===== src/rtl/mips_pkg.sv =====
// Shared MIPS32 pipeline constants, state encoding and helpers.
// Used by the hazard sequencer and its performance counters.
package mips_pkg;

    localparam logic [5:0] OP_BEQ = 6'h04;
    localparam logic [5:0] OP_LW  = 6'h23;
    localparam logic [5:0] OP_J   = 6'h02;

    localparam int OP_MSB = 31;
    localparam int OP_LSB = 26;
    localparam int RS_MSB = 25;
    localparam int RS_LSB = 21;
    localparam int RT_MSB = 20;
    localparam int RT_LSB = 16;
    localparam int RD_MSB = 15;
    localparam int RD_LSB = 11;

    typedef enum logic [1:0] {
        RUN   = 2'd0,
        STALL = 2'd1,
        FLUSH = 2'd2
    } hz_state_t;

    // Register 0 is hardwired, so a write to it never creates a dependency.
    function automatic logic src_match(
        input logic [4:0] dest,
        input logic [4:0] rs,
        input logic [4:0] rt,
        input logic       rt_src
    );
        return (dest != 5'd0) &&
               ((dest == rs) || (rt_src && (dest == rt)));
    endfunction

endpackage


===== src/rtl/hazard_sequencer_sat_counter.sv =====
// Saturating up-counter for stall/flush performance statistics.
// Holds at all-ones instead of wrapping.
module sat_counter #(
    parameter int W = 16
) (
    input  logic         clk,
    input  logic         reset,
    input  logic         en,
    output logic [W-1:0] count
);

    // Count enabled cycles, sticking at the maximum value.
    always_ff @(posedge clk or posedge reset) begin
        if (reset) begin
            count <= '0;
        end else if (en && (count != '1)) begin
            count <= count + 1'b1;
        end
    end

endmodule


===== src/rtl/hazard_sequencer.sv =====
// Decode-stage hazard controller: load-use and branch-operand stalls,
// wrong-path flush after a taken branch or jump, and activity counters.
module hazard_sequencer
    import mips_pkg::*;
#(
    parameter int         CNT_W      = 16,
    parameter logic [5:0] BEQ_OPCODE = OP_BEQ,
    parameter logic [5:0] LW_OPCODE  = OP_LW
) (
    input  logic             clk,
    input  logic             reset,
    input  logic [31:0]      id_instr,
    input  logic             branch_taken,
    input  logic             jump,
    input  logic             id_ex_reg_write,
    input  logic             id_ex_mem_read,
    input  logic [4:0]       id_ex_dest,
    input  logic             ex_mem_reg_write,
    input  logic [4:0]       ex_mem_dest,
    output logic             Data_Hazard,
    output logic             Control_Hazard,
    output logic             pc_write,
    output logic             if_id_write,
    output logic             pc_sel_branch,
    output logic             pc_sel_jump,
    output logic [CNT_W-1:0] stall_cycles,
    output logic [CNT_W-1:0] flush_count
);

    hz_state_t  state;
    logic [1:0] cnt;
    logic [1:0] need;
    logic [5:0] opcode;
    logic [4:0] rs;
    logic [4:0] rt;
    logic       is_branch;
    logic       rt_src;
    logic       ex_hit;
    logic       mem_hit;
    logic       go_flush;
    logic       unused_bits;

    assign opcode      = id_instr[OP_MSB:OP_LSB];
    assign rs          = id_instr[RS_MSB:RS_LSB];
    assign rt          = id_instr[RT_MSB:RT_LSB];
    assign is_branch   = (opcode == BEQ_OPCODE);
    assign rt_src      = (opcode != LW_OPCODE);
    assign ex_hit      = src_match(id_ex_dest, rs, rt, rt_src);
    assign mem_hit     = src_match(ex_mem_dest, rs, rt, rt_src);
    assign unused_bits = ^id_instr[RD_MSB:0];

    // Stall need: worst of the branch-operand and load-use terms, RUN only.
    // WB producers are covered by the write-through register file.
    always_comb begin
        need = 2'd0;
        if (state == RUN) begin
            if (is_branch && id_ex_reg_write && ex_hit) begin
                need = 2'd2;
            end else if ((is_branch && ex_mem_reg_write && mem_hit) ||
                         (id_ex_mem_read && ex_hit)) begin
                need = 2'd1;
            end
        end
    end

    // A redirect is only honoured once no stall is pending.
    assign go_flush = (state == RUN) && (need == 2'd0) &&
                      (branch_taken || jump);

    // Same-cycle stall and redirect controls from state and inputs.
    always_comb begin
        Data_Hazard   = 1'b1;
        pc_write      = 1'b1;
        if_id_write   = 1'b1;
        pc_sel_branch = 1'b0;
        pc_sel_jump   = 1'b0;
        unique case (state)
            RUN: begin
                if (need != 2'd0) begin
                    Data_Hazard = 1'b0;
                    pc_write    = 1'b0;
                    if_id_write = 1'b0;
                end else begin
                    pc_sel_branch = branch_taken;
                    pc_sel_jump   = jump;
                end
            end
            STALL: begin
                Data_Hazard = 1'b0;
                pc_write    = 1'b0;
                if_id_write = 1'b0;
            end
            default: ;
        endcase
    end

    // Sequencer: multi-cycle stalls and the one-cycle wrong-path squash.
    always_ff @(posedge clk or posedge reset) begin
        if (reset) begin
            state          <= RUN;
            cnt            <= 2'd0;
            Control_Hazard <= 1'b0;
        end else begin
            Control_Hazard <= go_flush;
            unique case (state)
                RUN: begin
                    if (need == 2'd2) begin
                        state <= STALL;
                        cnt   <= 2'd1;
                    end else if (go_flush) begin
                        state <= FLUSH;
                    end
                end
                STALL: begin
                    if (cnt <= 2'd1) begin
                        cnt   <= 2'd0;
                        state <= RUN;
                    end else begin
                        cnt <= cnt - 2'd1;
                    end
                end
                FLUSH: state <= RUN;
                default: state <= RUN;
            endcase
        end
    end

    sat_counter #(.W(CNT_W)) u_stall_cnt (
        .clk   (clk),
        .reset (reset),
        .en    (~Data_Hazard),
        .count (stall_cycles)
    );

    sat_counter #(.W(CNT_W)) u_flush_cnt (
        .clk   (clk),
        .reset (reset),
        .en    (go_flush),
        .count (flush_count)
    );

endmodule

===== config.mk =====
export PLATFORM = ihp-sg13g2
export DESIGN_NAME = hazard_sequencer
export DESIGN_NICKNAME = d
export VERILOG_FILES = /design/src/rtl/mips_pkg.sv /design/src/rtl/hazard_sequencer_sat_counter.sv /design/src/rtl/hazard_sequencer.sv
export SDC_FILE = /design/constraint.sdc
export NUM_CORES = 1
export LEC_CHECK = 0
export BUFFER_PORTS_ARGS = -buffer_cell sg13g2_buf_2
export CORE_ASPECT_RATIO = 0.75
export CORE_UTILIZATION = 51
export CTS_BUF_LIST = sg13g2_buf_4 sg13g2_buf_8
export DETAILED_ROUTE_END_ITERATION = 8
export PLACE_DENSITY = 0.83
export SLEW_MARGIN = 40
export SYNTH_ARGS = -nofsm -noshare
export SYNTH_HDL_FRONTEND = slang
export SYNTH_SLANG_ARGS = --single-unit

===== constraint.sdc =====
create_clock -name clk -period 1.4 [get_ports clk]
set_input_delay 0.07 -clock clk [delete_from_list [all_inputs] [get_ports clk]]
set_output_delay 0.07 -clock clk [all_outputs]
set_load 0.05 [all_outputs]

== Word level (Yosys, flattened, before mapping) ==
Index checks and enable logic that the tools add are counted.
Storage, ports and cells
  register bits: 37
  latch bits: 0
  RAM bits: 0
  ROM bits: 0
  bits of input ports: 49
  output and inout port bits: 38
  word-level logic and storage cells: 64
  memories kept: 0
Cells by class
  add/sub/neg operators: 3
  multipliers: 0
  divide/modulo/power cells: 0
  magnitude comparators: 1
  eq/ne operators: 13
  shift operators: 0
  mux-type cells: 16
  bitwise operators: 1
  reductions and logical operators: 25
Operators by type and width (number)
  $add A16 B1 Y16 const B: 2
  $ne A16 B16 Y1 const B: 2
  $eq A5 B5 Y1: 4
  $mux W2: 7
  $logic_and A1 B1 Y1: 13
  $reduce_bool A5 Y1: 2
  $pmux W2 S2: 2
  $eq A6 B3 Y1 const B: 1
  $mux W1: 6
  $ne A6 B6 Y1 const B: 1
  $logic_not A2 Y1: 2
  $logic_or A1 B1 Y1: 4
  $reduce_and A2 Y1: 2
  $reduce_bool A2 Y1: 2
  $ne A3 B2 Y1 const B: 1
  $eq A2 B1 Y1 const B: 1
  $eq A2 B2 Y1 const B: 1
  $le A2 B1 Y1 const B: 1
  $ne A2 B1 Y1 const B: 1
  $ne A2 B2 Y1 const B: 1
  $pmux W1 S2: 1
  $sub A2 B1 Y2 const B: 1
  $not A1 Y1: 1

== Logic depth before layout (Yosys ltp) ==
Gate-level depths: netlist of run 1.
  word-level depth: 15
  gate-level depth with buffers: 8

== Cells and area by module ==
From an unflattened synthesis of run 1, not the netlist that was laid out.
Second synthesis, totals
  cell total of the unflattened synthesis: 225
  area, all modules: 3744.9 um2
Modules (own cells, without submodules)
  sat_counter: instances 2, cells each 76, area each 1386.2 um2, seq. area each 783.8 um2
  hazard_sequencer: instances 1, cells each 73, area each 972.5 um2, seq. area each 244.9 um2

== Worst setup path before layout of run 1 ==
Ideal clock, no wire load.
  path kind: input port to output port
  start: in id_ex_dest[2]
  end: out if_id_write
  arrival time: 1438 ps
  data required time: 1330 ps
  path slack: -108 ps
  stages: 8
  path buffers: 2
  path through: xor2_1 nor3_2 nand4_1 a221oi_1 or3_2 buf_8 nand2_1 buf_1
On the way
  word-level cells in the longest chain between the ends: 12
  elaborated cells between the ends (all ways): 15
RTL lines
  from (decl): line hazard_sequencer.sv:17  | input logic [4:0] id_ex_dest,
  $eq A5 B5 Y1: line mips_pkg.sv:32  | ((dest == rs) || (rt_src && (dest == rt)));
  $logic_and A1 B1 Y1: line mips_pkg.sv:32
  $logic_or A1 B1 Y1: line mips_pkg.sv:32
  $logic_and A1 B1 Y1 (*): line mips_pkg.sv:31  | return (dest != 5'd0) &&
  $logic_and A1 B1 Y1: line hazard_sequencer.sv:60  | (id_ex_mem_read && ex_hit)) begin
  $logic_or A1 B1 Y1: line hazard_sequencer.sv:59  | end else if ((is_branch && ex_mem_reg_write && mem_hit) ||
  $mux W1: line hazard_sequencer.sv:59
  $mux W2 (*): line hazard_sequencer.sv:57  | if (is_branch && id_ex_reg_write && ex_hit) begin
  $mux W2 (*): line hazard_sequencer.sv:56  | if (state == RUN) begin
  $reduce_bool A2 Y1 (*): line hazard_sequencer.sv:79  | if (need != 2'd0) begin
  $mux W1 (*)
  $pmux W1 S2 (*)
  to (decl): line hazard_sequencer.sv:23  | output logic if_id_write,
Mark *: on every way between the ends. The rest lies on a longest branch, timed or not.

== Worst setup path in the final report of run 1 ==
  start: in id_instr[30]
  end: out pc_sel_branch
On the way
  word-level cells in the longest chain between the ends: 12
  elaborated cells between the ends (all ways): 20
RTL lines
  from (decl): line hazard_sequencer.sv:12  | input logic [31:0] id_instr,
  $ne A6 B6 Y1: line hazard_sequencer.sv:47  | assign rt_src = (opcode != LW_OPCODE);
  $logic_and A1 B1 Y1: line mips_pkg.sv:32
  $logic_or A1 B1 Y1: line mips_pkg.sv:32
  $logic_and A1 B1 Y1: line mips_pkg.sv:31
  $logic_and A1 B1 Y1, on equally long branches: line hazard_sequencer.sv:59, hazard_sequencer.sv:60
  $logic_or A1 B1 Y1: line hazard_sequencer.sv:59
  $mux W1: line hazard_sequencer.sv:59
  $mux W2 (*): line hazard_sequencer.sv:57
  $mux W2 (*): line hazard_sequencer.sv:56
  $reduce_bool A2 Y1 (*): line hazard_sequencer.sv:79
  $mux W1 (*): line hazard_sequencer.sv:79
  $mux W1 (*): line hazard_sequencer.sv:77  | unique case (state)
  to (decl): line hazard_sequencer.sv:24  | output logic pc_sel_branch,
Marks and branches as above.

==> flow_summary.ini, run 1 <==
[run_status]
status = finished clean

[synthesis]
synth_nets = 252
synth_top_cells_by_count = dfrbpq_1, xnor2_1, xor2_1
avgSynthCellArea_sq_um = 18.1
synth_top_area_cell = dfrbpq_1
ys_seq_area_share_pct = 49.4
yosys.area.top_type_share_pct = 49.4
ys_types = 27
ys_seq_elements = 37
synth_area_sq_um = 3670
synth_warnings = 1
ys_top_cells_by_area = dfrbpq_1, xnor2_1, xor2_1
ys.flop_type = dfrbpq_1
syn_inst = 203
synth.most_common_cell = dfrbpq_1

[final_layout]
drive_gt1_share_pct = 34.4
layout.nets = 364
antennaDiodeCount = 0
post-route-util_pct = 69.9
syn_to_final_growth_pct = 33.4
area.sequential_sq_um = 1820
multi_input_area_sq_um = 1840
nFillCells = 316

[clocking]
clkLatencyLatePin_ps = 240
hold_buffers = 0
cts.path.max_buffers = 2
cts_buffers = 9
cts_tree = built
h-tree-depth = 3
clock_sinks = 37
clk_pin_slew_worst_paths_ps = 40
cts_root_buffer = buf_4

[place]
dp_hpwl_microns = 5990
place_congestion = 0.491
portBuffers = 70

[worst_setup_path]
path_buf_inv = 4
path_class = input port to output port
critPathTopFamily = simple AND/OR/NAND/NOR gates
r2r_cells = 7
path_cells = buf_2 -> nor2_1 -> nand4_1 -> nand4_1 -> a221oi_1 -> buf_2 -> nor3_2 -> buf_1 -> and3_1 -> buf_4
startpoint = id_instr[30]
r2r_end = u_stall_cnt.count[3]
path_max_fanout = 3
max_stage_delay_ps = 180
cp.arrival_ps = 1280
worstPathRequired_ps = 1330
crit_slowest_cell = nand4_1
r2r_setup_slack_ps = 60
worstSetupPathDepth = 10
endpoint_kind = output port
crit_path_end = pc_sel_branch
startpoint_type = input port
r2r_start = u_stall_cnt.count[10]

[power_and_ir_drop]
power_switching_mw = 0.792
power.leakage_nw = 167
power_mw = 2.92
pwr-share-seq_pct = 59.7
p_per_area_nw_per_um2 = 597
internal_power_mw = 2.13
comb_power_share_pct = 22.8
pwr-share-clk_pct = 17.5
p_sw_share_pct = 27.1
irDropWorstVdd_mv = 6.04

[floorplanning]
fp.dieW_microns = 133
core-area_sq_um = 7000
num_tap_cells = 0
initial_core_util_pct = 52.4
die_area_sq_um = 14400
fp.dieH_microns = 108
rows = 19
io_pins = 87

[sta]
max_slew_margin_pct = 90.6
tightestPinTransition_ps = 235
max_clock_freq_ghz = 0.739
setup_viol = 0
final.setup_skew_ps = 10.7
finalCritPeriodShare_pct = 96.7
drv_fanout = 0
final.min_clock_period_ps = 1350
finalHoldViolations = 0
slew_violations = 0

[grt]
grt-ovfl-total = 0
grt_first_pass_wirelength_microns = 11600
grt_start_max_net_pins = 9
grt.total_usage_pct = 7.18
antenna_found_initial = 0
grt_pass1_vias = 1801

[routing]
vias_per_cell = 5.68
routed_wl_microns = 7960
first_pass_iters = 4
wl_per_cell_microns = 24.9
drtIter0Drc = 122
drcViolationCount = 0
ant_nets = 0
vias = 1816

[job]
maxCapViolCount = 0

[hold_path]
hold_class = input port to flip-flop
==> through the flow <==
stage | setup WS [ps] | std cells | hold WS (ps) | area (sq um) | TNS [ps]
after floorplan | 19.7 | 203 | 213 | 3680 | 0
after global placement | -45.9 | 292 | 257 | 4460 | -175
after detailed placement | -91.3 | 292 | 267 | 4460 | -706
after CTS | 34.5 | 310 | 63.3 | 4640 | 0
after global routing | -58.3 | 320 | 66.6 | 4890 | -388
final | 46.2 | 320 | 66.3 | 4890 | 0
==> state kept, by name, summed over array words and instances (netlist names) <==
register and flops:
state 2, u_flush_cnt.count 16, u_stall_cnt.count 16, cnt 2, Control_Hazard 1
==> how the worst min path moves through the flow <==
stage,start,end,slack [ps],cells after the start
after global routing,id_ex_reg_write,state[0],70,3
after global placement,cnt[1],cnt[1],260,2
after floorplan,id_ex_reg_write,state[0],210,2
after detailed placement,cnt[1],cnt[1],270,2
final,id_ex_reg_write,state[0],70,3
after CTS,id_ex_reg_write,state[0],60,3
==> per-layer routing <==
layer	part of all wire (%)	wire length, microns	GRT usage (%)
Metal5	0.21	17	0
Metal4	2.6	210	0
Metal3	36	2900	9.94
Metal2	61	4840	20.0
==> what timing repair did <==
action / CTS / global route
setup endpoints to repair: 5 / 27
pin swaps: 2 / 9
gates resized for setup: 0 / 25
setup buffers: 2 / 10
==> layout by cell type (no fill, tap or decap), types with 2 or more instances in the layout <==
master,count
nand4_1,8
nor3_1,4
buf_8,5
mux2_1,3
dfrbpq_2,6
nor4_2,7
nand2_2,3
and3_1,3
nand3_1,19
and4_1,8
dfrbpq_1,31
nor2_1,5
a21oi_1,4
nand2b_1,4
nor2b_1,2
xor2_1,20
buf_4,12
inv_1,17
and2_1,4
buf_1,30
buf_2,69
nor3_2,4
o21ai_1,5
nor4_1,2
xnor2_1,27
nand2_1,11
==> cells by family after synthesis <==
logic type	share of synthesized area, %
simple gates	24.1
xor+xnor	18.6
buf+inv	3.17
compound gates	3.22
flops	49.4
mux	1.48
==> layout make-up <==
class                           count  share of cell area (%)
Multi-Input combinational cell    150                    37.6
Inverter                           10                    1.11
Timing Repair Buffer              107                    20.5
Clock buffer                        9                    2.67
Sequential cell                    37                    37.3
Clock inverter                      7                   0.779
==> tightest hold or removal path, delay by kind of cell <==
family	cells	cell delay, ps
simple gates	1	70
buf+inv	1	60
compound gates	1	60
==> power groups by stage <==
stage          clock network, mW  logic, mW  registers, mW
2_1_floorplan                  0      0.188           1.98
3_3_place_gp                   0      0.637           1.75
3_5_place_dp                   0      0.647           1.75
4_1_cts                    0.512      0.649           1.74
5_1_grt                    0.566      0.703           1.76
6_report                   0.512      0.666           1.74
No activity file was read; power rests on OpenSTA's default activity.
==> run 2, diff against run 1 <==
--- a/config.mk
+++ b/config.mk
@@ -7,10 +7,10 @@
 export LEC_CHECK = 0
 export BUFFER_PORTS_ARGS = -buffer_cell sg13g2_buf_2
 export CORE_ASPECT_RATIO = 0.75
-export CORE_UTILIZATION = 51
+export CORE_UTILIZATION = 50
 export CTS_BUF_LIST = sg13g2_buf_4 sg13g2_buf_8
 export DETAILED_ROUTE_END_ITERATION = 8
-export PLACE_DENSITY = 0.83
+export PLACE_DENSITY = 0.81
 export SLEW_MARGIN = 40
 export SYNTH_ARGS = -nofsm -noshare
 export SYNTH_HDL_FRONTEND = slang
==> flow_summary.ini, run 2 (synthesis results as in run 1) <==
[final_layout]
mostFrequentLayoutCell = buf_2
syn_to_final_growth_pct = 30.4
layout.nets = 370
fin_cells = 326
final_cell_mix = buf_2, buf_1, dfrbpq_1, xnor2_1, xor2_1
reg_top3 = u_flush_cnt.count: 16 flops, u_stall_cnt.count: 16 flops
nFillCells = 339
antennaDiodeCount = 0
drive_gt1_share_pct = 29.8

[run_status]
status = finished clean

[sta]
setup_tns_ps = 0
tightestPinTransition_ps = 260
post-route-worst-setup-slack_ps = 63.5
final.setup_skew_ps = 8.32
finalHoldViolations = 0
max_slew_margin_pct = 89.6
rsz0062_at_grt = true
slew_violations = 0
finalCritPeriodShare_pct = 95.5
final.min_clock_period_ps = 1340
drv_fanout = 0
setup_viol = 0
max_clock_freq_ghz = 0.748

[clocking]
cts_tree = built
clk_pin_slew_worst_paths_ps = 50
clkLatencyLatePin_ps = 220
clock_sinks = 37
cts_buffers = 9
cts.path.max_buffers = 2
cts_root_buffer = buf_4
h-tree-depth = 3

[place]
portBuffers = 70
place_ws_ps = -79.5
dp_hpwl_microns = 6010
placedCellCount = 301
place_congestion = 0.491

[power_and_ir_drop]
power_mw = 2.90
p_per_area_nw_per_um2 = 606
pwr-share-seq_pct = 59.4
power.leakage_nw = 173
power_switching_mw = 0.771
comb_power_share_pct = 23.5
p_sw_share_pct = 26.6
internal_power_mw = 2.12
pwr-share-clk_pct = 17.1
irDropWorstVdd_mv = 4.38

[grt]
metal3_usage_pct = 10.8
grt_first_pass_wirelength_microns = 11500
grt_start_max_net_pins = 9
antenna_found_initial = 0
grt_pass1_vias = 1849
use_metal2_pct = 17.8
grt-busiest-layer = Metal2
grt-ovfl-total = 0
gr-usage-metal4_pct = 0
grt.total_usage_pct = 6.95

[routing]
first_pass_iters = 4
drcViolationCount = 0
vias = 1816
routed-wl-metal4_microns = 166
drtIter0Drc = 68
ant_nets = 0
wl_per_cell_microns = 22.9
routed_wl_microns = 7450
vias_per_cell = 5.57
wl_metal2_microns = 4350
wl_metal3_microns = 2920

[worst_setup_path]
startpoint_type = flip-flop
endpoint_kind = flip-flop
worstPathRequired_ps = 1510
path_class = flip-flop to flip-flop
cp.arrival_ps = 1450
path_max_fanout = 7

[floorplanning]
fp.dieW_microns = 134
die_area_sq_um = 14600
core-area_sq_um = 7070
io_pins = 87
initial_core_util_pct = 51.9
rows = 19
num_tap_cells = 0
fp.dieH_microns = 109

[job]
maxCapViolCount = 0

[hold_path]
hold_class = input port to flip-flop
run 2: changes by cell type in the layout (fill, tap and decap cells not counted), sizes merged:
cell,previous run,this run
buf,116,122
run 2: power groups by stage:
stage | sequential (mW) | combinational [mW] | clock (mW)
after floorplan | 1.98 | 0.188 | 0
final | 1.72 | 0.682 | 0.494
after CTS | 1.72 | 0.686 | 0.506
after global routing | 1.73 | 0.727 | 0.553
after detailed placement | 1.73 | 0.684 | 0
after global placement | 1.73 | 0.671 | 0
run 2: critical path, stage by stage, from the launching register on:
cell	delay, ps
dfrbpq_1	210
and4_1	230
and4_1	220
nand3_1	130
nor2_1	100
nor2_1	120
and4_1	140
xor2_1	90
run 2: routing by layer:
metal   up-vias  share of wire, %
Metal1      971                 -
Metal2      802                58
Metal3       39                39
Metal4        4               2.2
Metal5        -              0.17
run 2: area by class of cell:
class / count / area, sq um / share of cell area [%]
timing repair buffer: 113 / 969 / 20.3
sequential: 37 / 1820 / 38.1
clock buffer: 9 / 131 / 2.73
clock inverter: 7 / 38.1 / 0.797
multi-input combinational: 150 / 1770 / 37.0
inverter: 10 / 54.4 / 1.14
run 2: path summary, 6_finish.rpt:
kind / startpoint / endpoint / depth (start not counted) / slack, ps
max: u_stall_cnt.count[10] / u_stall_cnt.count[3] / 7 / 60
min: id_ex_reg_write / state[0] / 3 / 90
max reg2reg: u_stall_cnt.count[10] / u_stall_cnt.count[3] / 7 / 60
min reg2reg: cnt[1] / cnt[1] / 2 / 280
max in group asynchronous: reset / u_flush_cnt.count[7] / 4 / 790
min in group asynchronous: reset / Control_Hazard / 2 / 170
run 2: repair_timing:
| action | in CTS | in global routing |
|---|---|---|
| hold buffers | 0 | 0 |
| pin swaps | 1 | 7 |
| endpoints found under the setup margin | 2 | 19 |
| setup buffers | 1 | 8 |
| resized for setup | 0 | 5 |
| hold endpoints to repair | 0 | 0 |
run 2: per-stage QoR:
stage	hold slack (ps)	cell area, sq um	util, %
finish	89.3	4780	67.7
global route	92.6	4780	67.7
CTS	76.9	4700	66.4
detailed placement	263	4520	64.0
global placement	257	4520	64.0
floorplan	213	3680	-
